--- config.mk ---
export PLATFORM = ihp-sg13g2
export DESIGN_NAME = sysreg_access_ctrl
export DESIGN_NICKNAME = d
export VERILOG_FILES = /design/src/rtl/sysreg_access_ctrl.sv
export SDC_FILE = /design/constraint.sdc
export NUM_CORES = 1
export LEC_CHECK = 0
export ABC_AREA = 1
export BUFFER_PORTS_ARGS = -buffer_cell sg13g2_buf_4
export CORE_MARGIN = 20
export CORE_UTILIZATION = 37
export CTS_CLUSTER_SIZE = 8
export DETAILED_ROUTE_END_ITERATION = 10
export GPL_ROUTABILITY_DRIVEN = 1
export HOLD_SLACK_MARGIN = 0.05
export MAX_ROUTING_LAYER = Metal4
export SYNTH_ARGS = -nofsm -noshare
export SYNTH_HDL_FRONTEND = slang
export SYNTH_SLANG_ARGS = --single-unit
--- constraint.sdc ---
create_clock -name clk -period 3.45 [get_ports clk]
set_clock_uncertainty 0.2 [all_clocks]
set_input_delay 0.69 -clock clk [delete_from_list [all_inputs] [get_ports clk]]
set_output_delay 0.69 -clock clk [all_outputs]
set_load 0.02 [all_outputs]
--- src/rtl/sysreg_access_ctrl.sv ---
// rtl/sysreg_access_ctrl.sv - MTS/MFS system-register move sequencer with bus timeout
module sysreg_access_ctrl #(
  parameter int XLEN    = 32,
  parameter int TIMEOUT = 16
) (
  input  logic            clk,
  input  logic            rst,
  input  logic            in_valid,
  output logic            in_ready,
  input  logic [31:0]     in_insn,
  input  logic [1:0]      cur_pl,
  output logic            gpr_ren,
  output logic [4:0]      gpr_raddr,
  input  logic [XLEN-1:0] gpr_rdata,
  output logic            sr_req,
  output logic            sr_we,
  output logic [9:0]      sr_id,
  output logic [XLEN-1:0] sr_wdata,
  input  logic            sr_ack,
  input  logic            sr_err,
  input  logic [XLEN-1:0] sr_rdata,
  output logic            wb_valid,
  output logic [4:0]      wb_rd,
  output logic [XLEN-1:0] wb_data,
  output logic            done_valid,
  output logic            fault,
  output logic [1:0]      fault_code,
  output logic            busy
);

  localparam int CW = (TIMEOUT > 1) ? $clog2(TIMEOUT) : 1;

  typedef enum logic [2:0] {S_IDLE, S_GPR, S_BUS, S_WB, S_DONE} state_t;

  state_t          state, state_nx;
  logic            is_mts;
  logic [4:0]      rd_q;
  logic [9:0]      sr_id_q;
  logic [XLEN-1:0] wdata_q;
  logic [XLEN-1:0] rdata_q;
  logic [CW-1:0]   cnt;
  logic            fault_q;
  logic [1:0]      code_q;

  logic dec_mts, dec_mfs, dec_legal, dec_priv_ok, bus_first, cnt_last;

  // sr_id privilege field sr_id[6:5] sits at in_insn[14:13]
  assign dec_mts     = (in_insn[31:23] == 9'd0) && (in_insn[7:0] == 8'h0D);
  assign dec_mfs     = (in_insn[31:23] == 9'd0) && (in_insn[7:0] == 8'h0C);
  assign dec_legal   = dec_mts || dec_mfs;
  assign dec_priv_ok = (cur_pl >= in_insn[14:13]);
  assign bus_first   = (state == S_BUS) && (cnt == '0);
  assign cnt_last    = (cnt == CW'(TIMEOUT - 1));
  assign busy        = (state != S_IDLE);

  always_ff @(posedge clk) begin
    if (rst) state <= S_IDLE;
    else     state <= state_nx;
  end

  always_comb begin
    state_nx   = state;
    in_ready   = 1'b0;
    gpr_ren    = 1'b0;
    gpr_raddr  = '0;
    sr_req     = 1'b0;
    sr_we      = 1'b0;
    sr_id      = '0;
    sr_wdata   = '0;
    wb_valid   = 1'b0;
    wb_rd      = '0;
    wb_data    = '0;
    done_valid = 1'b0;
    fault      = 1'b0;
    fault_code = '0;
    case (state)
      S_IDLE: begin
        in_ready = 1'b1;
        if (in_valid) begin
          if (!dec_legal || !dec_priv_ok) state_nx = S_DONE;
          else if (dec_mts)               state_nx = S_GPR;
          else                            state_nx = S_BUS;
        end
      end
      S_GPR: begin
        gpr_ren   = 1'b1;
        gpr_raddr = rd_q;
        state_nx  = S_BUS;
      end
      S_BUS: begin
        sr_req = 1'b1;
        sr_we  = is_mts;
        sr_id  = sr_id_q;
        // GPR data lands the first BUS cycle; pass it through until it is registered
        if (is_mts) sr_wdata = bus_first ? gpr_rdata : wdata_q;
        if (sr_err)                 state_nx = S_DONE;
        else if (sr_ack && !is_mts) state_nx = S_WB;
        else if (sr_ack || cnt_last) state_nx = S_DONE;
      end
      S_WB: begin
        wb_valid = 1'b1;
        wb_rd    = rd_q;
        wb_data  = rdata_q;
        state_nx = S_DONE;
      end
      S_DONE: begin
        done_valid = 1'b1;
        fault      = fault_q;
        fault_code = code_q;
        state_nx   = S_IDLE;
      end
      default: state_nx = S_IDLE;
    endcase
  end

  always_ff @(posedge clk) begin
    if (rst) begin
      is_mts  <= 1'b0;
      rd_q    <= '0;
      sr_id_q <= '0;
      wdata_q <= '0;
      rdata_q <= '0;
      cnt     <= '0;
      fault_q <= 1'b0;
      code_q  <= '0;
    end else begin
      case (state)
        S_IDLE: begin
          if (in_valid) begin
            is_mts  <= dec_mts;
            rd_q    <= in_insn[22:18];
            sr_id_q <= in_insn[17:8];
            cnt     <= '0;
            fault_q <= !(dec_legal && dec_priv_ok);
            code_q  <= dec_legal ? 2'd1 : 2'd0;
          end
        end
        S_BUS: begin
          if (bus_first && is_mts) wdata_q <= gpr_rdata;
          if (sr_err) begin
            fault_q <= 1'b1;
            code_q  <= 2'd2;
          end else if (sr_ack) begin
            if (!is_mts) rdata_q <= sr_rdata;
          end else if (cnt_last) begin
            fault_q <= 1'b1;
            code_q  <= 2'd3;
          end else begin
            cnt <= cnt + CW'(1);
          end
        end
        default: ;
      endcase
    end
  end

endmodule

## Word level (Yosys, flattened, before mapping)

Cells that the tools add are included.

| storage, ports and cells | value |
|---|---|
| bits in registers | 90 |
| bits of input ports | 103 |
| output and inout port bits | 94 |
| logic and storage cells | 89 |

| cells by class | value |
|---|---|
| $add $sub $neg | 1 |
| $lt $le $gt $ge | 1 |
| equal/unequal tests | 14 |
| muxes and demuxes | 38 |
| bitwise logic cells | 2 |
| reductions and logical operators | 24 |

Operator list:

| operator | count |
|---|---|
| $mux W32 | 4 |
| $eq A8 B4 Y1 const B | 2 |
| $mux W4 | 4 |
| $mux W3 | 5 |
| $mux W1 | 12 |
| $mux W2 | 6 |
| $pmux W3 S4 | 1 |
| $mux W10 | 1 |
| $mux W5 | 2 |
| $logic_not A9 Y1 | 1 |
| $ne A2 B2 Y1 const B | 4 |
| $pmux W4 S2 | 1 |
| $reduce_and A4 Y1 | 2 |
| $eq A3 B2 Y1 const B | 2 |
| $logic_and A1 B1 Y1 | 6 |
| $ne A3 B3 Y1 const B | 2 |
| $reduce_and A2 Y1 | 3 |
| $reduce_and A5 Y1 | 1 |
| $add A4 B1 Y4 const B | 1 |
| $eq A4 B4 Y1 const B | 1 |
| $logic_not A1 Y1 | 4 |
| $logic_not A4 Y1 | 1 |
| $ne A4 B2 Y1 const B | 1 |
| $pmux W2 S2 | 1 |
| other kinds (9) | 12 |

## Longest topological paths before layout

Gate-level depths: netlist (run 1).

| logic depth | value |
|---|---|
| depth after elaboration | 8 |
| gate-level depth with buffers | 10 |
| mapped depth without buffers | 9 |

## Worst setup path before layout (run 1)

No wires, ideal clock.

| timing | value |
|---|---|
| kind | reg2out |
| start point | reg state[1] |
| end point | out wb_data[0] |
| arrival | 1.004 ns |
| required time | 2.560 ns |
| path slack | 1.556 ns |
| cell stages (with the launch flop) | 8 |
| buffers on the path | 1 |
| cell sequence | dfrbpq_1 inv_2 nor2_2 inv_1 nor2_1 inv_1 buf_1 nor2_1 |

| between the ends | value |
|---|---|
| longest elaborated chain between the ends | 2 |

Ends and longest elaborated chain:

| what | RTL line | text |
|---|---|---|
| start: declaration | 35 | `state_t state, state_nx;` |
| start signal: assignment | 58 | `else state <= state_nx;` |
| $eq A3 B2 Y1 | 76 | `case (state)` |
| $mux W32 | 76 |  |
| end: declaration | 24 | `output logic [XLEN-1:0] wb_data,` |

No other way between the ends.

## Final worst setup path (run 1)

| timing | value |
|---|---|
| start point | reg cnt[0] |
| end point | out sr_wdata[1] |

| between the ends | value |
|---|---|
| longest elaborated chain between the ends | 5 |

Ends and longest elaborated chain:

| what | RTL line | text |
|---|---|---|
| start: declaration | 41 | `logic [CW-1:0] cnt;` |
| start signal: assignment | 149 | `cnt <= cnt + CW'(1);` |
| $logic_not A4 Y1 | 52 | `assign bus_first = (state == S_BUS) && (cnt == '0);` |
| $logic_and A1 B1 Y1 | 52 |  |
| $mux W32 (2 in series) | 95 | `if (is_mts) sr_wdata = bus_first ? gpr_rdata : wdata_q;` |
| $mux W32 | 76 |  |
| end: declaration | 18 | `output logic [XLEN-1:0] sr_wdata,` |

No other way between the ends.

==> reports/metrics.yaml, run 1 <==
floorplan:
  core_area_um2: 22500
  io_pins: 197
  start_util_pct: 38.5
  n_tap_cell: 0
  die_h_um: 193
  die-area_um2: 37200
  rows: 39
  die_w_um: 193
run_status:
  violations: "fanout limit"
  run_status: "finished with violations"
worst_setup_path:
  criticalPathCategory: "reg2out"
  critPathBufInv: 5
  crit_top_cell: "buf_1"
  r2r_cells: 11
  cp-startpoint: "cnt[0]"
  reg2reg_slack_ns: 1.62
  cp_slowest_cell: "dfrbpq_1"
  critPathLaunchType: "flop"
  critPathRequiredTime_ns: 2.56
  r2r-start: "state[1]"
  endpoint: "sr_wdata[1]"
  slowest_delay_ns: 0.20
  critPathCaptureType: "primary output"
  cp_top_family: "buffers and inverters"
  worst-path-stages: 10
  crit_arrival_ns: 1.81
  cp_max_fo: 8
  crit_chain: "inv_1 -> nand2b_1 -> nor2_1 -> nand2_1 -> nor2_2 -> buf_1 -> buf_1 -> buf_1 -> a221oi_1 -> buf_4"
  r2r_end: "rdata_q[29]"
routing:
  viasPerCell: 5.04
  wl_metal3_um: 9600
  metal4WireLength_um: 200
  drt_wl_total_um: 21200
  vias: 4677
  wl_per_cell_um: 22.9
  first_pass_iters: 4
  wl_metal2_um: 11400
  ant_nets: 0
  route.detailed.drc: 0
  drt-initial-drc-count: 158
sta:
  finalSetupViolCount: 0
  maxSlewHeadroom_pct: 88.6
  tightest_slew_ns: 0.286
  period_share_pct: 78.3
  fin_crit_ns: 2.70
  final_max_slew_viol_count: 0
  final.setup.tns_ns: 0
  max_freq_mhz: 370
  fanout_violations: 1
  fin_ws_ns: 0.747
  hold_viol_final: 0
  rsz0062_at_grt: "false"
placement:
  routabilityCongestion: 0.710
  place.port_buffers: 196
  hpwlAfterDp_um: 18200
  place_ws_ns: 1.09
pwr:
  p_total_mw: 2.88
  ir_drop_v: 0.00348
  power_leakage_nw: 692
  power_density_nw_per_um2: 223
yosys:
  syn_inst: 605
  yosysWarnings: 1
  syn_area_um2: 8650
  synth.distinct_cells: 22
  ys_seq_area_share_pct: 50.9
  ys_ff_latch: 90
  synth_area_per_cell_um2: 14.3
cells_and_area:
  final_core_util_pct: 57.3
  mostFrequentLayoutCells: "buf_4 (196), inv_1 (137), dfrbpq_1 (90), tiehi (90), a21oi_1 (89)"
  final_common_cell: "buf_4"
  diodes: 0
  drive_above_1_share_pct: 23.8
  area_growth_pct: 49.1
  fin_nets: 1027
clock_network:
  cts_buffers: 17
  path_clk_slew_ns: 0.03
  h-tree-depth: 4
  root_buffer: "buf_8"
  cts_sinks: 90
  postCtsSetupBuffers: 0
  cts_tree: "built"
  cts_hold_buf: 0
  cts.path.max_buffers: 2
  cts-resized-gates: 0
  clkLatencyLatePin_ns: 0.30
hold_path:
  hold_path.class: "reg2reg"
  worstHoldPathCells: 2
global_routing:
  grt_pass1_wl_um: 32700
  globalRouteOverflowTotal: 0
  antenna_found_initial: 0
  grt_pass1_vias: 4973
  track_usage_pct: 10.7
  grt_max_degree: 17
flow_run:
  drv_cap: 0
[registers in the layout, indices dropped and copies added (netlist names)]
register,flops
rdata_q,32
state,3
rd_q,5
sr_id_q,10
cnt,4
is_mts,1
fault_q,1
code_q,2
wdata_q,32
[area by class of cell]
| cell class | instances | area, um^2 |
|---|---|---|
| inverters | 133 | 728 |
| clock buffers | 17 | 749 |
| flip-flops and latches | 90 | 4410 |
| repair buffers | 253 | 3260 |
| fillers | 1271 | 9600 |
| clock inverters | 6 | 32.7 |
| multi-input cells | 339 | 3070 |
| tie cells | 90 | 653 |
[how the worst min path moves through the flow]
stage                            from          end  slack (ns)
final                     wdata_q[18]  wdata_q[18]        0.09
after global routing      wdata_q[16]  wdata_q[16]        0.11
after CTS                  sr_id_q[5]   sr_id_q[5]        0.09
after detailed placement   sr_id_q[5]   sr_id_q[5]        0.08
after global placement    wdata_q[18]  wdata_q[18]        0.08
after floorplan            sr_id_q[5]   sr_id_q[5]        0.07
[logic make-up (layout without fill, tap and decap cells)]
family	after synthesis	count (layout)	share of synthesized area, %
AOI/OAI and AO/OA	202	202	23.2
buffers and inverters	175	409	13.5
DFF	90	90	50.9
other	1	90	0.0839
and+or+nand+nor	137	137	12.3
[layer usage]
layer / vias up / share of wire [%] / GRT usage, %
Metal1: 2580 / - / -
Metal2: 2035 / 54 / 19.0
Metal3: 62 / 45 / 12.6
Metal4: 0 / 0.94 / 0.0242
Metal5: - / 0 / -
[cells in the mapped netlist (all sizes together)]
master	instances	area share [%]
dfrbpq	90	51
nand2	33	2.9
a221oi	32	5.4
a21oi	89	9.3
nand3	9	0.94
or2	1	0.10
inv	133	8.4
nor2b	5	0.57
nor3	7	0.82
nor2	79	6.7
o21ai	81	8.5
tiehi	1	0.084
buf	42	5.1
nand2b	3	0.31
[power by group]
part / internal, mW / switching, mW / total (mW)
clock network: 0.699 / 0.322 / 1.02
logic: 0.141 / 0.200 / 0.341
registers: 1.50 / 0.0144 / 1.52
total: 2.34 / 0.536 / 2.88
[per-stage QoR]
stage               hold WS (ns)  instances  area (um^2)
floorplan                 0.0658        694         9300
global placement          0.0777        905        12100
detailed placement        0.0818        905        12100
CTS                       0.0912        928        12900
global route               0.107        928        12900
finish                    0.0881        928        12900
[worst min-delay path, cell delays in order (launching register included)]
cell,delay (ns)
dfrbpq_1,0.17
inv_1,0.04
a21oi_1,0.05
Note: power is estimated with default switching activity, not from simulation.
==> inputs of run 2 (changes only) <==
==> constraint.sdc (replaced) <==
create_clock -name clk -period 2.73 [get_ports clk]
set_clock_uncertainty 0.2 [all_clocks]
set_input_delay 0.546 -clock clk [delete_from_list [all_inputs] [get_ports clk]]
set_output_delay 0.546 -clock clk [all_outputs]
set_load 0.02 [all_outputs]
==> run 2 against run 1 <==
The flow still finishes with violations (fanout limit); first-iteration DRC count up 37%; flip-flop and latch count unchanged; clock power up 27%; critical path depth down 1; register-to-register slack worse by 0.66 ns; power up 27%.
==> reports/metrics.yaml, run 2 (synthesized netlist as in run 1, its figures left out) <==
run_status:
  run_status: "finished with violations"
  violations: "fanout limit"
hold_path:
  hold_path.class: "reg2reg"
  worstHoldPathCells: 2
clock_network:
  cts-resized-gates: 0
  postCtsSetupBuffers: 0
  cts_tree: "built"
  clkLatencyLatePin_ns: 0.30
  cts_hold_buf: 0
  root_buffer: "buf_8"
  path_clk_slew_ns: 0.03
  h-tree-depth: 4
  cts_sinks: 90
  cts.path.max_buffers: 2
  cts_buffers: 17
routing:
  vias: 4607
  drt_wl_total_um: 21500
  route.detailed.drc: 0
  metal4WireLength_um: 133
  wl_per_cell_um: 23.1
  first_pass_iters: 4
  ant_nets: 0
  wl_metal3_um: 9380
  drt-initial-drc-count: 217
  wl_metal2_um: 11900
  viasPerCell: 4.96
worst_setup_path:
  criticalPathCategory: "reg2out"
  reg2reg_slack_ns: 0.96
  crit_arrival_ns: 1.65
  critPathCaptureType: "primary output"
  cp_max_fo: 8
  r2r_cells: 11
  critPathRequiredTime_ns: 1.98
  critPathLaunchType: "flop"
floorplan:
  die_w_um: 193
  core_area_um2: 22500
  n_tap_cell: 0
  rows: 39
  start_util_pct: 38.5
  die_h_um: 193
  io_pins: 197
  die-area_um2: 37200
sta:
  tightest_slew_ns: 0.286
  final_max_slew_viol_count: 0
  fin_crit_ns: 2.40
  maxSlewHeadroom_pct: 88.6
  rsz0062_at_grt: "false"
  fanout_violations: 1
  finalSetupViolCount: 0
  final.setup.tns_ns: 0
  hold_viol_final: 0
  max_freq_mhz: 417
  fin_ws_ns: 0.333
  period_share_pct: 87.8
global_routing:
  globalRouteOverflowTotal: 0
  grt_pass1_wl_um: 33100
  grt_max_degree: 17
  track_usage_pct: 10.9
  grt_pass1_vias: 4918
  antenna_found_initial: 0
cells_and_area:
  diodes: 0
  reg_top3: "rdata_q x32, wdata_q x32, sr_id_q x10"
  drive_above_1_share_pct: 24.0
  fin_nets: 1027
  area_growth_pct: 49.2
  mostFrequentLayoutCells: "buf_4 (197), inv_1 (137), dfrbpq_1 (90), tiehi (90), a21oi_1 (89)"
  final_common_cell: "buf_4"
placement:
  place.port_buffers: 196
  hpwlAfterDp_um: 18400
  place_ws_ns: 0.652
  routabilityCongestion: 0.699
pwr:
  power_leakage_nw: 682
  power_density_nw_per_um2: 282
  ir_drop_v: 0.00314
flow_run:
  drv_cap: 0
==> run 2: cell types whose count changed in the layout (fill, tap and decap cells not counted) <==
cell | before | now
buf_2 | 0 | 1
buf_4 | 196 | 197
buf_1 | 57 | 55
==> run 2: final cells by class <==
type                    instances  area (um^2)
clock inverters                 6         32.7
flip-flops and latches         90         4410
multi-input cells             339         3070
clock buffers                  17          749
inverters                     133          728
fillers                      1295         9590
tie cells                      90          653
repair buffers                253         3270
==> run 2: power breakdown <==
group          internal [mW]  switching [mW]
logic                  0.178           0.252
clock network          0.883           0.412
registers               1.90          0.0191
==> run 2: metal layers <==
layer	GRT usage, %	share of wire, %	vias up
Metal1	-	-	2576
Metal5	-	0	-
Metal2	20.2	56	1993
Metal3	12.1	44	38
Metal4	0	0.62	0
==> run 2: path summary, 6_finish.rpt <==
path | start | to
max reg2reg | state[1] | rdata_q[25]
min | rdata_q[30] | rdata_q[30]
min reg2reg | rdata_q[30] | rdata_q[30]
max | cnt[0] | sr_wdata[5]
==> run 2: critical path: stages, from the launching register on <==
cell	delay (ns)
dfrbpq_1	0.20
inv_1	0.04
nand2b_1	0.07
nor2_1	0.10
nand2_1	0.10
buf_1	0.16
buf_1	0.16
buf_1	0.16
a221oi_1	0.21
buf_4	0.15
==> run 2: stage by stage <==
step | util (%) | total power, mW | instances | area (um^2) | hold WS, ns
6_report | 57.4 | 3.65 | 928 | 12900 | 0.0874
5_1_grt | 57.4 | 3.78 | 928 | 12900 | 0.100
4_1_cts | 57.4 | 3.68 | 928 | 12900 | 0.0919
3_5_place_dp | 53.9 | 2.37 | 905 | 12100 | 0.0832
3_3_place_gp | 53.9 | 2.36 | 905 | 12100 | 0.0786
2_1_floorplan | - | 2.17 | 694 | 9300 | 0.0658
==> inputs of run 3 (changes only) <==
--- a/config.mk
+++ b/config.mk
@@ -7,6 +7,7 @@
 export LEC_CHECK = 0
 export ABC_AREA = 1
 export BUFFER_PORTS_ARGS = -buffer_cell sg13g2_buf_4
+export CORE_ASPECT_RATIO = 0.6
 export CORE_MARGIN = 20
 export CORE_UTILIZATION = 37
 export CTS_CLUSTER_SIZE = 8
==> run 3 against run 2 <==
The flow still finishes with violations (fanout limit); count of clock-buffer cells in the layout unchanged; sequential power about the same; non-clock buffer count grew 1; combinational power grew 2%; sequential share of layout area unchanged; register-to-register slack lost 0.20 ns; first-iteration DRC count decreased by 9.2%; clock power hardly changed; routed wire length increased by 5.1%.
==> reports/metrics.yaml, run 3 (synthesized netlist as in run 1, its figures left out) <==
run_status:
  run_status: "finished with violations"
  violations: "fanout limit"
sta:
  final_max_slew_viol_count: 0
  rsz0062_at_grt: "false"
  tightest_slew_ns: 0.284
  fin_crit_ns: 2.47
  max_freq_mhz: 405
  hold_viol_final: 0
  final.setup.tns_ns: 0
  fanout_violations: 1
  finalSetupViolCount: 0
  maxSlewHeadroom_pct: 88.7
  period_share_pct: 90.4
worst_setup_path:
  critPathCaptureType: "primary output"
  critPathRequiredTime_ns: 1.98
  crit_arrival_ns: 1.72
  cp-startpoint: "state[1]"
  r2r-start: "state[1]"
  cp_max_fo: 8
  r2r_cells: 10
  critPathLaunchType: "flop"
  criticalPathCategory: "reg2out"
global_routing:
  track_usage_pct: 11.0
  grt_pass1_vias: 5125
  globalRouteOverflowTotal: 0
  grt_max_degree: 17
  grt_pass1_wl_um: 34700
  antenna_found_initial: 0
hold_path:
  hold_path.class: "reg2reg"
  worstHoldPathCells: 2
  hp-start: "rdata_q[30]"
routing:
  route.detailed.drc: 0
  wl_per_cell_um: 24.3
  viasPerCell: 5.09
  first_pass_iters: 4
  drt_wl_total_um: 22600
  vias: 4730
  ant_nets: 0
  drt-initial-drc-count: 197
floorplan:
  rows: 30
  start_util_pct: 38.7
  io_pins: 197
  n_tap_cell: 0
  die-area_um2: 37600
  die_h_um: 158
  die_w_um: 237
  core_area_um2: 22400
cells_and_area:
  final_area_um2: 12900
  area_growth_pct: 49.2
  diodes: 0
  drive_above_1_share_pct: 23.9
  final_common_cell: "buf_4"
  multi_input_area_um2: 3070
  regArea_um2: 4410
  fillers: 1224
  reg_top3: "rdata_q x32, wdata_q x32, sr_id_q x10"
  fin_nets: 1028
  mostFrequentLayoutCells: "buf_4 (196), inv_1 (137), dfrbpq_1 (90), tiehi (90), a21oi_1 (89)"
clock_network:
  root_buffer: "buf_8"
  h-tree-depth: 4
  postCtsSetupBuffers: 0
  clkLatencyLatePin_ns: 0.29
  cts-resized-gates: 0
  cts_tree: "built"
  cts_buffers: 17
  cts.path.max_buffers: 2
  path_clk_slew_ns: 0.03
  cts_sinks: 90
  cts_hold_buf: 0
flow_run:
  drv_cap: 0
pwr:
  power_leakage_nw: 688
  ir_drop_v: 0.00406
  power_density_nw_per_um2: 283
placement:
  hpwlAfterDp_um: 19200
  place.port_buffers: 196
  post_dp_cell_area_um2: 12100
  routabilityCongestion: 0.709
[run 3: metal layers]
layer / vias to the layer above / track usage [%] / routed length [um]
Metal5: - / - / 0
Metal3: 72 / 12.8 / 9660
Metal1: 2579 / - / -
Metal2: 2079 / 19.8 / 12600
Metal4: 0 / 0 / 320
[run 3: layout make-up]
| type | instances | area share, % |
|---|---|---|
| clock buffer | 17 | 5.80 |
| clock inverter | 6 | 0.253 |
| inverter | 133 | 5.64 |
| multi-input combinational | 339 | 23.8 |
| sequential | 90 | 34.1 |
| tie | 90 | 5.06 |
| timing repair buffer | 254 | 25.3 |
[run 3: power by group]
| group | switching [mW] | internal, mW | total [mW] |
|---|---|---|---|
| logic | 0.260 | 0.178 | 0.438 |
| registers | 0.0184 | 1.90 | 1.92 |
| clock network | 0.417 | 0.883 | 1.30 |
[run 3: final timing paths]
kind,end,slack [ns]
setup reg to reg,cnt[0],0.76
hold / removal,rdata_q[30],0.09
hold reg to reg,rdata_q[30],0.09
setup / recovery,sr_wdata[5],0.26
[run 3: metrics by stage]
step / instances / total power, mW / setup WS (ns) / hold WS, ns / utilization, %
after global placement: 906 / 2.36 / 0.715 / 0.0772 / 54.2
final: 929 / 3.66 / 0.263 / 0.0874 / 57.7
after CTS: 929 / 3.69 / 0.230 / 0.0926 / 57.7
after floorplan: 694 / 2.17 / 0.980 / 0.0658 / -
after detailed placement: 906 / 2.37 / 0.557 / 0.0839 / 54.2
after global routing: 929 / 3.78 / 0.0812 / 0.107 / 57.7
[run 3: critical path, stage by stage, from the launching register on]
cell and delay [ns]:
dfrbpq_1 0.22, inv_2 0.04, nor2_2 0.05, nand2_1 0.25
nor2b_2 0.15, inv_1 0.11, buf_1 0.15, buf_1 0.18
a221oi_1 0.14, buf_4 0.15
